$ cat config.mk
export PLATFORM = asap7
export DESIGN_NAME = bank_cmd_scheduler_flat
export DESIGN_NICKNAME = d
export VERILOG_FILES = /design/src/rtl/mem_ctrl_pkg.sv /design/src/rtl/bank_cmd_scheduler_if.sv /design/src/rtl/address_parser.sv /design/src/rtl/bank_cmd_scheduler.sv /design/src/flat_wrapper.sv
export SDC_FILE = /design/constraint.sdc
export NUM_CORES = 1
export LEC_CHECK = 0
export BUFFER_PORTS_ARGS = -buffer_cell BUFx2_ASAP7_75t_R
export CORE_AREA = 2.5 2.5 34.3 34.5
export CORNER = TC
export CTS_CLUSTER_SIZE = 24
export DETAILED_ROUTE_END_ITERATION = 8
export DIE_AREA = 0 0 36.8 37
export GPL_TIMING_DRIVEN = 0
export MAX_ROUTING_LAYER = M5
export PLACE_DENSITY_LB_ADDON = 0.3
export SKIP_CTS_REPAIR_TIMING = 1
export SLEW_MARGIN = 20
export SYNTH_ARGS = -nofsm -noshare
export SYNTH_HDL_FRONTEND = slang
export SYNTH_SLANG_ARGS = --single-unit
export TNS_END_PERCENT = 20
$ cat constraint.sdc
# times in ps, capacitances in fF
create_clock -name clk_in -period 2020 [get_ports clk_in]
set_clock_uncertainty 15 [all_clocks]
set_input_delay 101 -clock clk_in [delete_from_list [all_inputs] [get_ports clk_in]]
set_output_delay 101 -clock clk_in [all_outputs]
set_load 10 [all_outputs]
$ cat src/rtl/mem_ctrl_pkg.sv
// Shared memory-controller types: command encoding, scheduler states, bank table entry,
// address geometry and a small width helper.
package mem_ctrl_pkg;

  localparam int unsigned BANK_GROUPS     = 2;
  localparam int unsigned BANKS_PER_GROUP = 4;
  localparam int unsigned ROW_BITS        = 8;
  localparam int unsigned COL_BITS        = 4;
  localparam int unsigned PADDR_BITS      = 19;
  localparam int unsigned BEATS           = 8;
  localparam int unsigned BEAT_BITS       = 64;

  localparam int unsigned BG_BITS   = $clog2(BANK_GROUPS);
  localparam int unsigned BA_BITS   = $clog2(BANKS_PER_GROUP);
  localparam int unsigned BANK_BITS = BG_BITS + BA_BITS;
  localparam int unsigned NUM_BANKS = BANK_GROUPS * BANKS_PER_GROUP;

  typedef logic [BEATS-1:0][BEAT_BITS-1:0] line_t;

  // Encoding is shared with command_sender; do not reorder.
  typedef enum logic [2:0] {
    CmdRead      = 3'b000,
    CmdWrite     = 3'b001,
    CmdActivate  = 3'b010,
    CmdPrecharge = 3'b011
  } mem_cmd_e;

  typedef enum logic [2:0] {
    StIdle,
    StPre,
    StPreWait,
    StAct,
    StActWait,
    StCas,
    StBusWait
  } sched_state_e;

  typedef struct packed {
    logic                valid;
    logic [ROW_BITS-1:0] row;
  } bank_entry_t;

  function automatic int unsigned max3(int unsigned a, int unsigned b, int unsigned c);
    int unsigned m;
    m = (a > b) ? a : b;
    return (m > c) ? m : c;
  endfunction

endpackage

$ cat src/rtl/bank_cmd_scheduler_if.sv
// Request and command bundle of the bank command scheduler.
interface bank_cmd_scheduler_if;
  import mem_ctrl_pkg::*;

  logic                    req_valid_in;
  logic                    req_ready_out;
  logic                    req_write_in;
  logic [PADDR_BITS-1:0]   req_addr_in;
  line_t                   req_wdata_in;
  logic                    cmd_valid_out;
  mem_cmd_e                cmd_out;
  logic [BG_BITS-1:0]      bg_out;
  logic [BA_BITS-1:0]      ba_out;
  logic [ROW_BITS-1:0]     row_out;
  logic [COL_BITS-1:0]     col_out;
  line_t                   wdata_out;

  // Requester side.
  modport master (
    output req_valid_in, req_write_in, req_addr_in, req_wdata_in,
    input  req_ready_out, cmd_valid_out, cmd_out, bg_out, ba_out, row_out, col_out, wdata_out
  );

  // Scheduler side.
  modport slave (
    input  req_valid_in, req_write_in, req_addr_in, req_wdata_in,
    output req_ready_out, cmd_valid_out, cmd_out, bg_out, ba_out, row_out, col_out, wdata_out
  );

endinterface

$ cat src/rtl/address_parser.sv
// Splits a byte address into column, bank, bank group and row fields.
module address_parser
  import mem_ctrl_pkg::*;
(
  input  logic [PADDR_BITS-1:0] addr_in,
  output logic [ROW_BITS-1:0]   row_out,
  output logic [COL_BITS-1:0]   col_out,
  output logic [BA_BITS-1:0]    ba_out,
  output logic [BG_BITS-1:0]    bg_out
);

  localparam int unsigned COL_LSB = 3;
  localparam int unsigned BA_LSB  = COL_LSB + COL_BITS;
  localparam int unsigned BG_LSB  = BA_LSB + BA_BITS;
  localparam int unsigned ROW_LSB = BG_LSB + BG_BITS;

  assign col_out = addr_in[BA_LSB-1:COL_LSB];
  assign ba_out  = addr_in[BG_LSB-1:BA_LSB];
  assign bg_out  = addr_in[ROW_LSB-1:BG_LSB];
  assign row_out = addr_in[ROW_LSB+ROW_BITS-1:ROW_LSB];

  // Byte offset within a beat and the top address bit carry no DRAM coordinate.
  logic unused_addr_bits;
  assign unused_addr_bits = ^{addr_in[PADDR_BITS-1:ROW_LSB+ROW_BITS], addr_in[COL_LSB-1:0]};

endmodule

$ cat src/rtl/bank_cmd_scheduler.sv
// Open-page command scheduler: one request at a time, PRE/ACT/CAS with bank timing,
// then holds off until the data burst of the CAS has left the bus.
module bank_cmd_scheduler
  import mem_ctrl_pkg::*;
#(
  parameter int unsigned CAS_LATENCY        = 22,
  parameter int unsigned ACTIVATION_LATENCY = 8,
  parameter int unsigned PRECHARGE_LATENCY  = 5,
  parameter int unsigned BURST_CYCLES       = 8
) (
  input logic                 clk_in,
  input logic                 rst_in,
  bank_cmd_scheduler_if.slave bus
);

  localparam int unsigned RD_WAIT  = CAS_LATENCY + BURST_CYCLES;
  localparam int unsigned CNT_BITS =
      $clog2(max3(RD_WAIT, ACTIVATION_LATENCY, PRECHARGE_LATENCY) + 1);

  sched_state_e state_q, state_d;
  logic [CNT_BITS-1:0] cnt_q, cnt_d;

  logic                write_q;
  logic [ROW_BITS-1:0] row_q;
  logic [COL_BITS-1:0] col_q;
  logic [BA_BITS-1:0]  ba_q;
  logic [BG_BITS-1:0]  bg_q;
  line_t               wdata_q;

  bank_entry_t [NUM_BANKS-1:0] table_q;

  logic                cmd_valid_q;
  mem_cmd_e            cmd_q;
  logic [BG_BITS-1:0]  cmd_bg_q;
  logic [BA_BITS-1:0]  cmd_ba_q;
  logic [ROW_BITS-1:0] cmd_row_q;
  logic [COL_BITS-1:0] cmd_col_q;

  logic [ROW_BITS-1:0] p_row;
  logic [COL_BITS-1:0] p_col;
  logic [BA_BITS-1:0]  p_ba;
  logic [BG_BITS-1:0]  p_bg;

  address_parser u_address_parser (
    .addr_in (bus.req_addr_in),
    .row_out (p_row),
    .col_out (p_col),
    .ba_out  (p_ba),
    .bg_out  (p_bg)
  );

  logic accept;
  assign accept = (state_q == StIdle) && bus.req_valid_in;

  // While idle the live request is decoded; afterwards the latched copy is used.
  logic                idle;
  logic                cur_write;
  logic [ROW_BITS-1:0] cur_row;
  logic [COL_BITS-1:0] cur_col;
  logic [BA_BITS-1:0]  cur_ba;
  logic [BG_BITS-1:0]  cur_bg;
  logic [BANK_BITS-1:0] bank_idx;
  bank_entry_t         cur_entry;

  assign idle      = (state_q == StIdle);
  assign cur_write = idle ? bus.req_write_in : write_q;
  assign cur_row   = idle ? p_row : row_q;
  assign cur_col   = idle ? p_col : col_q;
  assign cur_ba    = idle ? p_ba  : ba_q;
  assign cur_bg    = idle ? p_bg  : bg_q;
  assign bank_idx  = {cur_bg, cur_ba};
  assign cur_entry = table_q[bank_idx];

  logic                issue;
  mem_cmd_e            issue_cmd;
  logic [ROW_BITS-1:0] issue_row;
  mem_cmd_e            cas_cmd;

  assign cas_cmd = cur_write ? CmdWrite : CmdRead;

  always_comb begin
    state_d   = state_q;
    cnt_d     = cnt_q;
    issue     = 1'b0;
    issue_cmd = CmdRead;
    issue_row = cur_row;
    unique case (state_q)
      StIdle: begin
        if (accept) begin
          issue = 1'b1;
          if (!cur_entry.valid) begin
            state_d   = StAct;
            issue_cmd = CmdActivate;
          end else if (cur_entry.row == cur_row) begin
            state_d   = StCas;
            issue_cmd = cas_cmd;
          end else begin
            // Precharge closes the row that is currently open.
            state_d   = StPre;
            issue_cmd = CmdPrecharge;
            issue_row = cur_entry.row;
          end
        end
      end
      StPre: begin
        state_d = StPreWait;
        cnt_d   = CNT_BITS'(PRECHARGE_LATENCY - 1);
      end
      StPreWait: begin
        if (cnt_q == CNT_BITS'(1)) begin
          state_d   = StAct;
          issue     = 1'b1;
          issue_cmd = CmdActivate;
        end else begin
          cnt_d = cnt_q - CNT_BITS'(1);
        end
      end
      StAct: begin
        state_d = StActWait;
        cnt_d   = CNT_BITS'(ACTIVATION_LATENCY - 1);
      end
      StActWait: begin
        if (cnt_q == CNT_BITS'(1)) begin
          state_d   = StCas;
          issue     = 1'b1;
          issue_cmd = cas_cmd;
        end else begin
          cnt_d = cnt_q - CNT_BITS'(1);
        end
      end
      StCas: begin
        state_d = StBusWait;
        cnt_d   = write_q ? CNT_BITS'(BURST_CYCLES - 1) : CNT_BITS'(RD_WAIT - 1);
      end
      StBusWait: begin
        if (cnt_q == CNT_BITS'(1)) begin
          state_d = StIdle;
        end else begin
          cnt_d = cnt_q - CNT_BITS'(1);
        end
      end
      default: state_d = StIdle;
    endcase
  end

  always_ff @(posedge clk_in or posedge rst_in) begin
    if (rst_in) begin
      state_q     <= StIdle;
      cnt_q       <= '0;
      write_q     <= 1'b0;
      row_q       <= '0;
      col_q       <= '0;
      ba_q        <= '0;
      bg_q        <= '0;
      wdata_q     <= '0;
      table_q     <= '0;
      cmd_valid_q <= 1'b0;
      cmd_q       <= CmdRead;
      cmd_bg_q    <= '0;
      cmd_ba_q    <= '0;
      cmd_row_q   <= '0;
      cmd_col_q   <= '0;
    end else begin
      state_q     <= state_d;
      cnt_q       <= cnt_d;
      cmd_valid_q <= issue;
      if (accept) begin
        write_q <= bus.req_write_in;
        row_q   <= p_row;
        col_q   <= p_col;
        ba_q    <= p_ba;
        bg_q    <= p_bg;
        if (bus.req_write_in) begin
          wdata_q <= bus.req_wdata_in;
        end
      end
      if (issue) begin
        cmd_q     <= issue_cmd;
        cmd_bg_q  <= cur_bg;
        cmd_ba_q  <= cur_ba;
        cmd_row_q <= issue_row;
        cmd_col_q <= cur_col;
        if (issue_cmd == CmdPrecharge) begin
          table_q[bank_idx].valid <= 1'b0;
        end else if (issue_cmd == CmdActivate) begin
          table_q[bank_idx].valid <= 1'b1;
          table_q[bank_idx].row   <= cur_row;
        end
      end
    end
  end

  assign bus.req_ready_out = idle;
  assign bus.cmd_valid_out = cmd_valid_q;
  assign bus.cmd_out       = cmd_q;
  assign bus.bg_out        = cmd_bg_q;
  assign bus.ba_out        = cmd_ba_q;
  assign bus.row_out       = cmd_row_q;
  assign bus.col_out       = cmd_col_q;
  assign bus.wdata_out     = wdata_q;

endmodule
$ cat src/flat_wrapper.sv
// flat-port wrapper written by rule: the top's interface ports become plain ports
module bank_cmd_scheduler_flat import mem_ctrl_pkg::*;
#(
  parameter int unsigned CAS_LATENCY        = 22,
  parameter int unsigned ACTIVATION_LATENCY = 8,
  parameter int unsigned PRECHARGE_LATENCY  = 5,
  parameter int unsigned BURST_CYCLES       = 8
)
  (clk_in, rst_in, bus_req_valid_in, bus_req_write_in, bus_req_addr_in, bus_req_wdata_in, bus_req_ready_out, bus_cmd_valid_out, bus_cmd_out, bus_bg_out, bus_ba_out, bus_row_out, bus_col_out, bus_wdata_out);
  bank_cmd_scheduler_if bus_i ();
  input logic clk_in;
  input logic rst_in;
  input wire logic [$bits(bus_i.req_valid_in)-1:0] bus_req_valid_in;
  input wire logic [$bits(bus_i.req_write_in)-1:0] bus_req_write_in;
  input wire logic [$bits(bus_i.req_addr_in)-1:0] bus_req_addr_in;
  input wire logic [$bits(bus_i.req_wdata_in)-1:0] bus_req_wdata_in;
  output wire logic [$bits(bus_i.req_ready_out)-1:0] bus_req_ready_out;
  output wire logic [$bits(bus_i.cmd_valid_out)-1:0] bus_cmd_valid_out;
  output wire logic [$bits(bus_i.cmd_out)-1:0] bus_cmd_out;
  output wire logic [$bits(bus_i.bg_out)-1:0] bus_bg_out;
  output wire logic [$bits(bus_i.ba_out)-1:0] bus_ba_out;
  output wire logic [$bits(bus_i.row_out)-1:0] bus_row_out;
  output wire logic [$bits(bus_i.col_out)-1:0] bus_col_out;
  output wire logic [$bits(bus_i.wdata_out)-1:0] bus_wdata_out;
  assign bus_i.req_valid_in = bus_req_valid_in;
  assign bus_i.req_write_in = bus_req_write_in;
  assign bus_i.req_addr_in = bus_req_addr_in;
  assign bus_i.req_wdata_in = bus_req_wdata_in;
  assign bus_req_ready_out = bus_i.req_ready_out;
  assign bus_cmd_valid_out = bus_i.cmd_valid_out;
  assign bus_cmd_out = bus_i.cmd_out;
  assign bus_bg_out = bus_i.bg_out;
  assign bus_ba_out = bus_i.ba_out;
  assign bus_row_out = bus_i.row_out;
  assign bus_col_out = bus_i.col_out;
  assign bus_wdata_out = bus_i.wdata_out;
  bank_cmd_scheduler #(.CAS_LATENCY(CAS_LATENCY), .ACTIVATION_LATENCY(ACTIVATION_LATENCY), .PRECHARGE_LATENCY(PRECHARGE_LATENCY), .BURST_CYCLES(BURST_CYCLES)) u_core (.clk_in(clk_in), .rst_in(rst_in), .bus(bus_i));
endmodule
==> results of run 1 <==
## state kept, by name, summed over array words and instances (netlist names), 2 cells and up
signal,count
u_core.bus.wdata_out,512
u_core.table_q,72
u_core.bus.row_out,8
u_core.row_q,8
u_core.cnt_q,5
u_core.bus.col_out,4
u_core.col_q,4
u_core.state_q,3
u_core.ba_q,2
u_core.bus.ba_out,2
u_core.bus.cmd_out,2
## power by group through the flow
stage                     Combinational (mW)  Sequential, mW  Clock [mW]
after global placement                  1.65           0.744           0
after floorplan                         1.31           0.730           0
after detailed placement                1.66           0.723           0
after CTS                               1.67           0.715       0.288
final                                   1.67           0.715       0.287
after global routing                    1.72           0.722       0.298
## logic make-up (layout without fill, tap and decap cells)
kind of cell              after synthesis  count (layout)  synth area share, %
other                                   2             627               0.0206
DFF                                   626             626                 55.8
AOI/OAI and AO/OA                    1252            1252                 28.6
and+or+nand+nor                       246             246                 5.54
xor gates and xnor gates                7               7                0.271
buffers and inverters                 785            1997                 9.76
## cell type report
type / instances / share of cell area, %
multi-input cells: 1505 / 25.8
tie cells: 627 / 4.85
plain buffers: 216 / 2.93
repair buffers: 1145 / 15.7
well taps: 293 / 1.51
flip-flops and latches: 626 / 42.0
clock buffers: 56 / 2.57
clock inverters: 11 / 0.250
inverters: 569 / 4.42
## per-stage QoR
stage / hold slack (ps) / area [sq um]
floorplan: 39.8 / 452
global placement: 41.9 / 538
detailed placement: 42.4 / 545
CTS: -0.112 / 560
global route: -0.789 / 566
finish: 6.69 / 566
## path summary, 6_finish.rpt
check	slack [ps]	to
setup / recovery	1481	u_core.table_q[62]
hold / removal	7	u_core.bus.wdata_out[244]
min in group clk_in	7	u_core.bus.wdata_out[12]
setup reg to reg	1481	u_core.table_q[62]
max in group asynchronous	1739	u_core.table_q[59]
hold reg to reg	41	u_core.bus.row_out[7]
## Yosys cell counts, types with 2 or more instances
cell and n:
AO32x1_ASAP7_75t_R 2, AOI211x1_ASAP7_75t_R 5, OR3x1_ASAP7_75t_R 22, AOI221x1_ASAP7_75t_R 2, OA211x2_ASAP7_75t_R 13, AO22x1_ASAP7_75t_R 5, OR4x1_ASAP7_75t_R 10, AND2x2_ASAP7_75t_R 30
NAND2x2_ASAP7_75t_R 9, OA21x2_ASAP7_75t_R 585, NOR2x1_ASAP7_75t_R 33, XNOR2x2_ASAP7_75t_R 2, OR2x2_ASAP7_75t_R 9, AND4x1_ASAP7_75t_R 12, BUFx3_ASAP7_75t_R 12, AND3x1_ASAP7_75t_R 26
NAND3x2_ASAP7_75t_R 4, AO21x1_ASAP7_75t_R 592, BUFx6f_ASAP7_75t_R 5, XOR2x2_ASAP7_75t_R 3, BUFx4f_ASAP7_75t_R 2, XNOR2x1_ASAP7_75t_R 2, AND5x1_ASAP7_75t_R 2, AO21x2_ASAP7_75t_R 4
INVx1_ASAP7_75t_R 568, AO221x1_ASAP7_75t_R 8, NAND2x1_ASAP7_75t_R 84, AO33x2_ASAP7_75t_R 2, OAI21x1_ASAP7_75t_R 16, BUFx2_ASAP7_75t_R 196, AOI21x1_ASAP7_75t_R 13, DFFASRHQNx1_ASAP7_75t_R 626
## per-layer routing
layer | part of all wire [%] | up-vias | global-route usage [%]
M7 | 0 | - | -
M4 | 20 | 743 | 11.1
M3 | 41 | 3355 | 25.3
M6 | 0 | 0 | -
M2 | 28 | 19400 | 27.8
M1 | - | 12400 | -
M5 | 11 | 0 | 8.67
## worst max-delay path: stages (launching register included)
cell	delay, ps
DFFASRHQNx1_ASAP7_75t_R	82
NAND3x2_ASAP7_75t_R	55
INVx4_ASAP7_75t_R	22
BUFx6f_ASAP7_75t_R	27
BUFx6f_ASAP7_75t_R	23
OR3x1_ASAP7_75t_R	33
AO21x1_ASAP7_75t_R	22
OA211x2_ASAP7_75t_R	38
OA211x2_ASAP7_75t_R	36
XOR2x2_ASAP7_75t_R	34
AND4x2_ASAP7_75t_R	49
AO31x2_ASAP7_75t_R	42
AO21x1_ASAP7_75t_R	27
==> flow_summary.rst, run 1 <==
.. list-table::
   :header-rows: 1

   * - Metric
     - Value
   * - Vias after detailed routing
     - 35,900
   * - Post-synthesis cell type with the largest combined area
     - DFFASRHQNx1_ASAP7_75t_R
   * - Die boundary width
     - 36.8 um
   * - Number of diodes
     - 0
   * - Post-synthesis sequential element count
     - 626
   * - Filler cells
     - 5,343
   * - Clock latency on the worst-skew pair
     - 100 ps
   * - Worst hold path type
     - in -> async
   * - Number of nets in the final layout
     - 5,262
   * - Placement Rows
     - 117
   * - Count of placed standard cells in the final layout, fillers left out
     - 5,048
   * - Congestion Overflow GR
     - 0
   * - Count of nets left with antenna violations after detail routing
     - 0
   * - Final setup fails
     - 0
   * - Total routed wire length on the M2 layer
     - 4850 um
   * - Fin Setup TNS
     - 0 ps
   * - Reg clk slew, reported paths
     - 19 ps
   * - Period utilization
     - 26.7%
   * - DR iter-0 viols
     - 850
   * - Area taken by multi-input logic gates
     - 146 sq um
   * - Placer's final routability congestion estimate
     - 0.728
   * - Mean instance size in the synthesized netlist
     - 0.146 sq um
   * - M3 wire length
     - 7090 um
   * - Worst-case headroom to the max-slew limit
     - 60.9%
   * - Clock group share of total power
     - 10.8%
   * - Arrival time at the worst endpoint
     - 600 ps
   * - Final standard cell utilization of the core
     - 56.4%
   * - Die Y-Extent
     - 37 um
   * - Part of the power in registers
     - 26.8%
   * - Number of max-slew violations in the final report
     - 0
   * - IO Count
     - 1,067
   * - Drt first pass iters
     - 4
   * - Initial Util
     - 42.4%
   * - Pin count of the biggest net entering global routing
     - 49
   * - Final critical delay including setup and external delays
     - 539 ps
   * - CTS tree
     - done
   * - Reported net switching power
     - 1.29 mW
   * - Tightest Pin Transition
     - 125 ps
   * - Die area
     - 0.00136 sq mm
   * - Cell Area, Synth
     - 425 sq um
   * - Total length of routed M4 wires
     - 3360 um
   * - Launching element of the worst setup path
     - u_core.state_q[0]
   * - Dpl cells
     - 4,911
   * - Combined global-route utilization of all metal layers
     - 18.9%
   * - Leakage power
     - 394 nW
   * - Hold violation count in the final report
     - 0
   * - Max Cap Viol
     - 0
   * - Number of I/O port buffers
     - 1,060
   * - RSZ-0062 raised after global routing
     - no
   * - Cell types occupying the most area after synthesis
     - DFFASRHQNx1_ASAP7_75t_R 56%, OA21x2_ASAP7_75t_R 14%, AO21x1_ASAP7_75t_R 12%, INVx1_ASAP7_75t_R 5.8%, BUFx2_ASAP7_75t_R 3.4%
   * - Post-synthesis to final-layout area growth
     - 33.1%
   * - Unique masters post-synth
     - 46
   * - Number of clock sinks
     - 626
   * - Estimated wirelength of the detail-placed design
     - 14,300 um
   * - Peak Freq
     - 1850 MHz
   * - Bufs on Longest Clock Path
     - 3
   * - Status
     - finished, final reports clean
   * - Most used flip-flop cell after synthesis
     - DFFASRHQNx1_ASAP7_75t_R
   * - Core ar.
     - 0.00100 sq mm
   * - Highest-count cells in the layout ignoring fill and taps
     - 1,330 x BUFx2_ASAP7_75t_R, 626 x DFFASRHQNx1_ASAP7_75t_R, 626 x TIEHIx1_ASAP7_75t_R
   * - First-pass GRT wire length
     - 23,200 um
   * - Power after layout
     - 2.67 mW
   * - Number of warning messages in the yosys log
     - 1
   * - Worst reg2reg path startpoint
     - u_core.state_q[0]
   * - Worst Path Required
     - 2081 ps
   * - Commonest non-fill, non-tap cell in the layout
     - BUFx2_ASAP7_75t_R
   * - Clock Tree Root
     - BUFx8_ASAP7_75t_R
   * - Worst path setup slack after routing
     - 1481 ps
   * - Number of CTS-inserted buffers
     - 37
   * - Internal power component
     - 1.37 mW
   * - Max IR drop VDD
     - 0.00188 V
   * - H-Tree Level Count
     - 2
   * - Fraction of power spent switching nets
     - 48.5%
   * - Fraction of synthesized cell area taken by the top area cell type
     - 55.8%
   * - Async set-reset flop share out of synthesis
     - 100%
   * - Worst setup timing slack at the placement stage
     - 1465 ps
   * - Number of vias per cell
     - 7.12
   * - Number of DRC violations after detailed routing
     - 0
   * - WL per Instance
     - 3.40 um
   * - Count of mapped cells out of synthesis
     - 2,918
   * - Share of layout cells above drive strength 1
     - 44.2%
   * - Maximum fanout along the worst path
     - 10
   * - Power density relative to cell area
     - 4720 mW/mm^2
   * - Total length of routed wires
     - 17,200 um
   * - Fraction of the yosys area taken by sequential cells
     - 55.8%
   * - Setup crit end kind
     - register
   * - Kind of critical path
     - reg -> reg
   * - Worst r2r path cells
     - 12
   * - Number of global-route vias before repair
     - 31,300
   * - Register area
     - 237 sq um
   * - Relative contribution of combinational cells to total power
     - 62.4%
   * - Element type at the critical path start
     - register
Power figures use the tool's default switching activity.
==> inputs of run 2 (changes only) <==
==> constraint.sdc (replaced) <==
# times in ps, capacitances in fF
create_clock -name clk_in -period 526 [get_ports clk_in]
set_clock_uncertainty 15 [all_clocks]
set_input_delay 26.3 -clock clk_in [delete_from_list [all_inputs] [get_ports clk_in]]
set_output_delay 26.3 -clock clk_in [all_outputs]
set_load 10 [all_outputs]
==> flow_summary.rst, run 2 (same netlist as run 1, synthesis figures left out) <==
.. list-table::
   :header-rows: 1

   * - Metric
     - Value
   * - Power density relative to cell area
     - 17,200 mW/mm^2 (+260%)
   * - Final critical delay including setup and external delays
     - 517 ps (-22.1 ps)
   * - Initial Util
     - 42.4% (unchanged)
   * - Number of clock sinks
     - 626 (unchanged)
   * - Maximum fanout along the worst path
     - 10 (unchanged)
   * - Number of CTS-inserted buffers
     - 37 (unchanged)
   * - Critical Path Slowest Stage Cell
     - DFFASRHQNx1_ASAP7_75t_R
   * - CTS tree
     - done
   * - Highest-count cells in the layout ignoring fill and taps
     - 2,257 x BUFx2_ASAP7_75t_R, 626 x DFFASRHQNx1_ASAP7_75t_R, 626 x TIEHIx1_ASAP7_75t_R
   * - Post-synthesis to final-layout area growth
     - 48.5%
   * - Arrival time at the worst endpoint
     - 581 ps (-19 ps)
   * - H-Tree Level Count
     - 2 (unchanged)
   * - Placer's final routability congestion estimate
     - 0.726 (-0.23%)
   * - Worst r2r path cells
     - 12 (unchanged)
   * - Category of cells accounting for the largest share of critical-path delay
     - compound AO/OA/AOI/OAI gates
   * - Global routing usage on M4
     - 10.7% (-0.35 points)
   * - Status
     - complete, but fails checks
   * - Series of cell instances along the critical path
     - NAND3x2, BUFx3, AO21x1, BUFx2, BUFx3, NAND2x1, AO33x2, AO221x2, XNOR2x1, AND3x2, AO31x2, AO21x2
   * - Dpl cells
     - 4,902 (-0.18%)
   * - Congestion Overflow GR
     - 0 (unchanged)
   * - Power after layout
     - 10.8 mW (+310%)
   * - Bufs on Longest Clock Path
     - 3 (unchanged)
   * - Pin count of the biggest net entering global routing
     - 116 (+140%)
   * - Period utilization
     - 98.3% (+72 points)
   * - Final standard cell utilization of the core
     - 62.9% (+6.5 points)
   * - Number of DRC violations after detailed routing
     - 0 (unchanged)
   * - Worst setup timing slack at the placement stage
     - -0.0721 ps (-1465 ps)
   * - Worst Path Required
     - 589 ps (-1491 ps)
   * - Vias after detailed routing
     - 40,800 (+14%)
   * - Hold violation count in the final report
     - 549 (+549)
   * - Max IR drop VDD
     - 0.00762 V (+300%)
   * - WL per Instance
     - 3.04 um (-11%)
   * - Clock Tree Root
     - BUFx8_ASAP7_75t_R
   * - Violated checks
     - hold timing
   * - Leakage power
     - 455 nW (+15%)
   * - Final setup fails
     - 0 (unchanged)
   * - Reg clk slew, reported paths
     - 25 ps (+6 ps)
   * - Peak-usage layer in the global routing report
     - M2
   * - Worst hold path type
     - in -> reg
   * - Worst-case headroom to the max-slew limit
     - 24.4% (-37 points)
   * - Kind of critical path
     - reg -> reg
   * - Estimated wirelength of the detail-placed design
     - 14,000 um (-2.5%)
   * - Core ar.
     - 0.00100 sq mm (unchanged)
   * - M3 Track Usage GR
     - 24.5% (-0.76 points)
   * - Number of max-slew violations in the final report
     - 0 (unchanged)
   * - DR iter-0 viols
     - 1,154 (+36%)
   * - Tightest Pin Transition
     - 242 ps (+117 ps)
   * - Number of diodes
     - 0 (unchanged)
   * - Die Y-Extent
     - 37 um (unchanged)
   * - Placement Rows
     - 117 (unchanged)
   * - Worst reg2reg path startpoint
     - u_core.state_q[0]
   * - Cell seen most often among critical-path stages
     - BUFx3_ASAP7_75t_R
   * - IO Count
     - 1,067 (unchanged)
   * - Smallest hold slack
     - -70.9 ps (-77.6 ps)
   * - Count of nets left with antenna violations after detail routing
     - 0 (unchanged)
   * - Number of I/O port buffers
     - 1,060 (unchanged)
   * - Element type at the critical path start
     - register
   * - Peak Freq
     - 1930 MHz (+4.3%)
   * - Slowest cell delay on critical path
     - 76 ps (-6 ps)
   * - M2 layer usage reported by global route
     - 26.9% (-0.91 points)
   * - Commonest non-fill, non-tap cell in the layout
     - BUFx2_ASAP7_75t_R
   * - Worst Hold Depth
     - 2
   * - Count of placed standard cells in the final layout, fillers left out
     - 5,972 (+18%)
   * - Largest register FFs
     - 512 (unchanged)
   * - Die area
     - 0.00136 sq mm (unchanged)
   * - Share of layout cells above drive strength 1
     - 53.3% (+9.1 points)
   * - Worst path setup slack after routing
     - 8.94 ps (-1472 ps)
   * - Max Cap Viol
     - 0 (unchanged)
   * - Total length of routed wires
     - 18,100 um (+5.7%)
   * - Clock latency on the worst-skew pair
     - 98 ps (-2 ps)
   * - Drt first pass iters
     - 6 (+2)
   * - First-pass GRT wire length
     - 22,700 um (-2.1%)
   * - Die boundary width
     - 36.8 um (unchanged)
   * - Number of global-route vias before repair
     - 31,100 (-0.60%)
   * - Hold Path Sink
     - u_core.bus.wdata_out[223]
   * - Worst r2r dst
     - u_core.table_q[26]
   * - Combined global-route utilization of all metal layers
     - 18.5% (-0.43 points)
   * - Count of buffer and inverter cells on the critical path
     - 3 (unchanged)
   * - Flop-to-flop setup slack
     - 9 ps (-1472 ps)
   * - Setup crit end kind
     - register
   * - Number of vias per cell
     - 6.83 (-4.0%)
   * - Worst Hold Launch
     - bus_req_wdata_in[223]
   * - Number of nets in the final layout
     - 6,188 (+18%)
==> run 2: changes by cell type in the layout (fill, tap and decap cells not counted), moves of 2 or more <==
cell                      previous run  this run
INVx3_ASAP7_75t_R                    6         4
BUFx3_ASAP7_75t_R                   12        17
INVx4_ASAP7_75t_R                    3         1
BUFx24_ASAP7_75t_R                  13         8
BUFx16f_ASAP7_75t_R                 36        34
CKINVDCx5p33_ASAP7_75t_R             2         0
BUFx10_ASAP7_75t_R                   6         8
BUFx2_ASAP7_75t_R                 1330      2257
==> run 2: routing by layer <==
layer  part of all wire [%]  vias to the layer above  wire length [um]
M1                        -                    14300                 -
M6                        0                        0                 0
M2                       27                    21700              4810
M3                       43                     4000              7850
M7                        0                        -                 0
M5                       11                        0              1930
M4                       20                      812              3560
==> run 2: report_power, final <==
group,switching (mW),internal [mW]
sequential,0.263,2.49
combinational,4.37,2.59
clock,0.517,0.597
==> run 2: cell type report <==
class,instances,area [sq um]
multi-input combinational,1505,146
clock buffer,58,14.9
sequential,626,237
buffer,216,16.6
clock inverter,7,0.889
tap,293,8.54
inverter,569,25.1
tie,627,27.4
timing repair buffer,2071,154
fill,4768,372
==> run 2: worst max path at each step <==
| stage | start | endpoint | slack, ps | cells past startpoint |
|---|---|---|---|---|
| floorplan | u_core.state_q[0] | u_core.table_q[26] | 38 | 12 |
| global placement | rst_in | u_core.table_q[13] | -160 | 2 |
| detailed placement | u_core.state_q[0] | u_core.bus.wdata_out[56] | -0.07 | 10 |
| CTS | u_core.state_q[0] | u_core.bus.wdata_out[56] | -8 | 10 |
| global route | u_core.state_q[2] | u_core.table_q[26] | -0.7 | 12 |
| finish | u_core.state_q[0] | u_core.table_q[26] | 9 | 12 |
==> run 2: through the flow <==
| step | instance area [sq um] | TNS [ps] |
|---|---|---|
| 6_report | 631 | 0 |
| 5_1_grt | 631 | -0.719 |
| 4_1_cts | 557 | -48.1 |
| 3_5_place_dp | 541 | -0.0721 |
| 3_3_place_gp | 538 | -65382 |
| 2_1_floorplan | 452 | 0 |
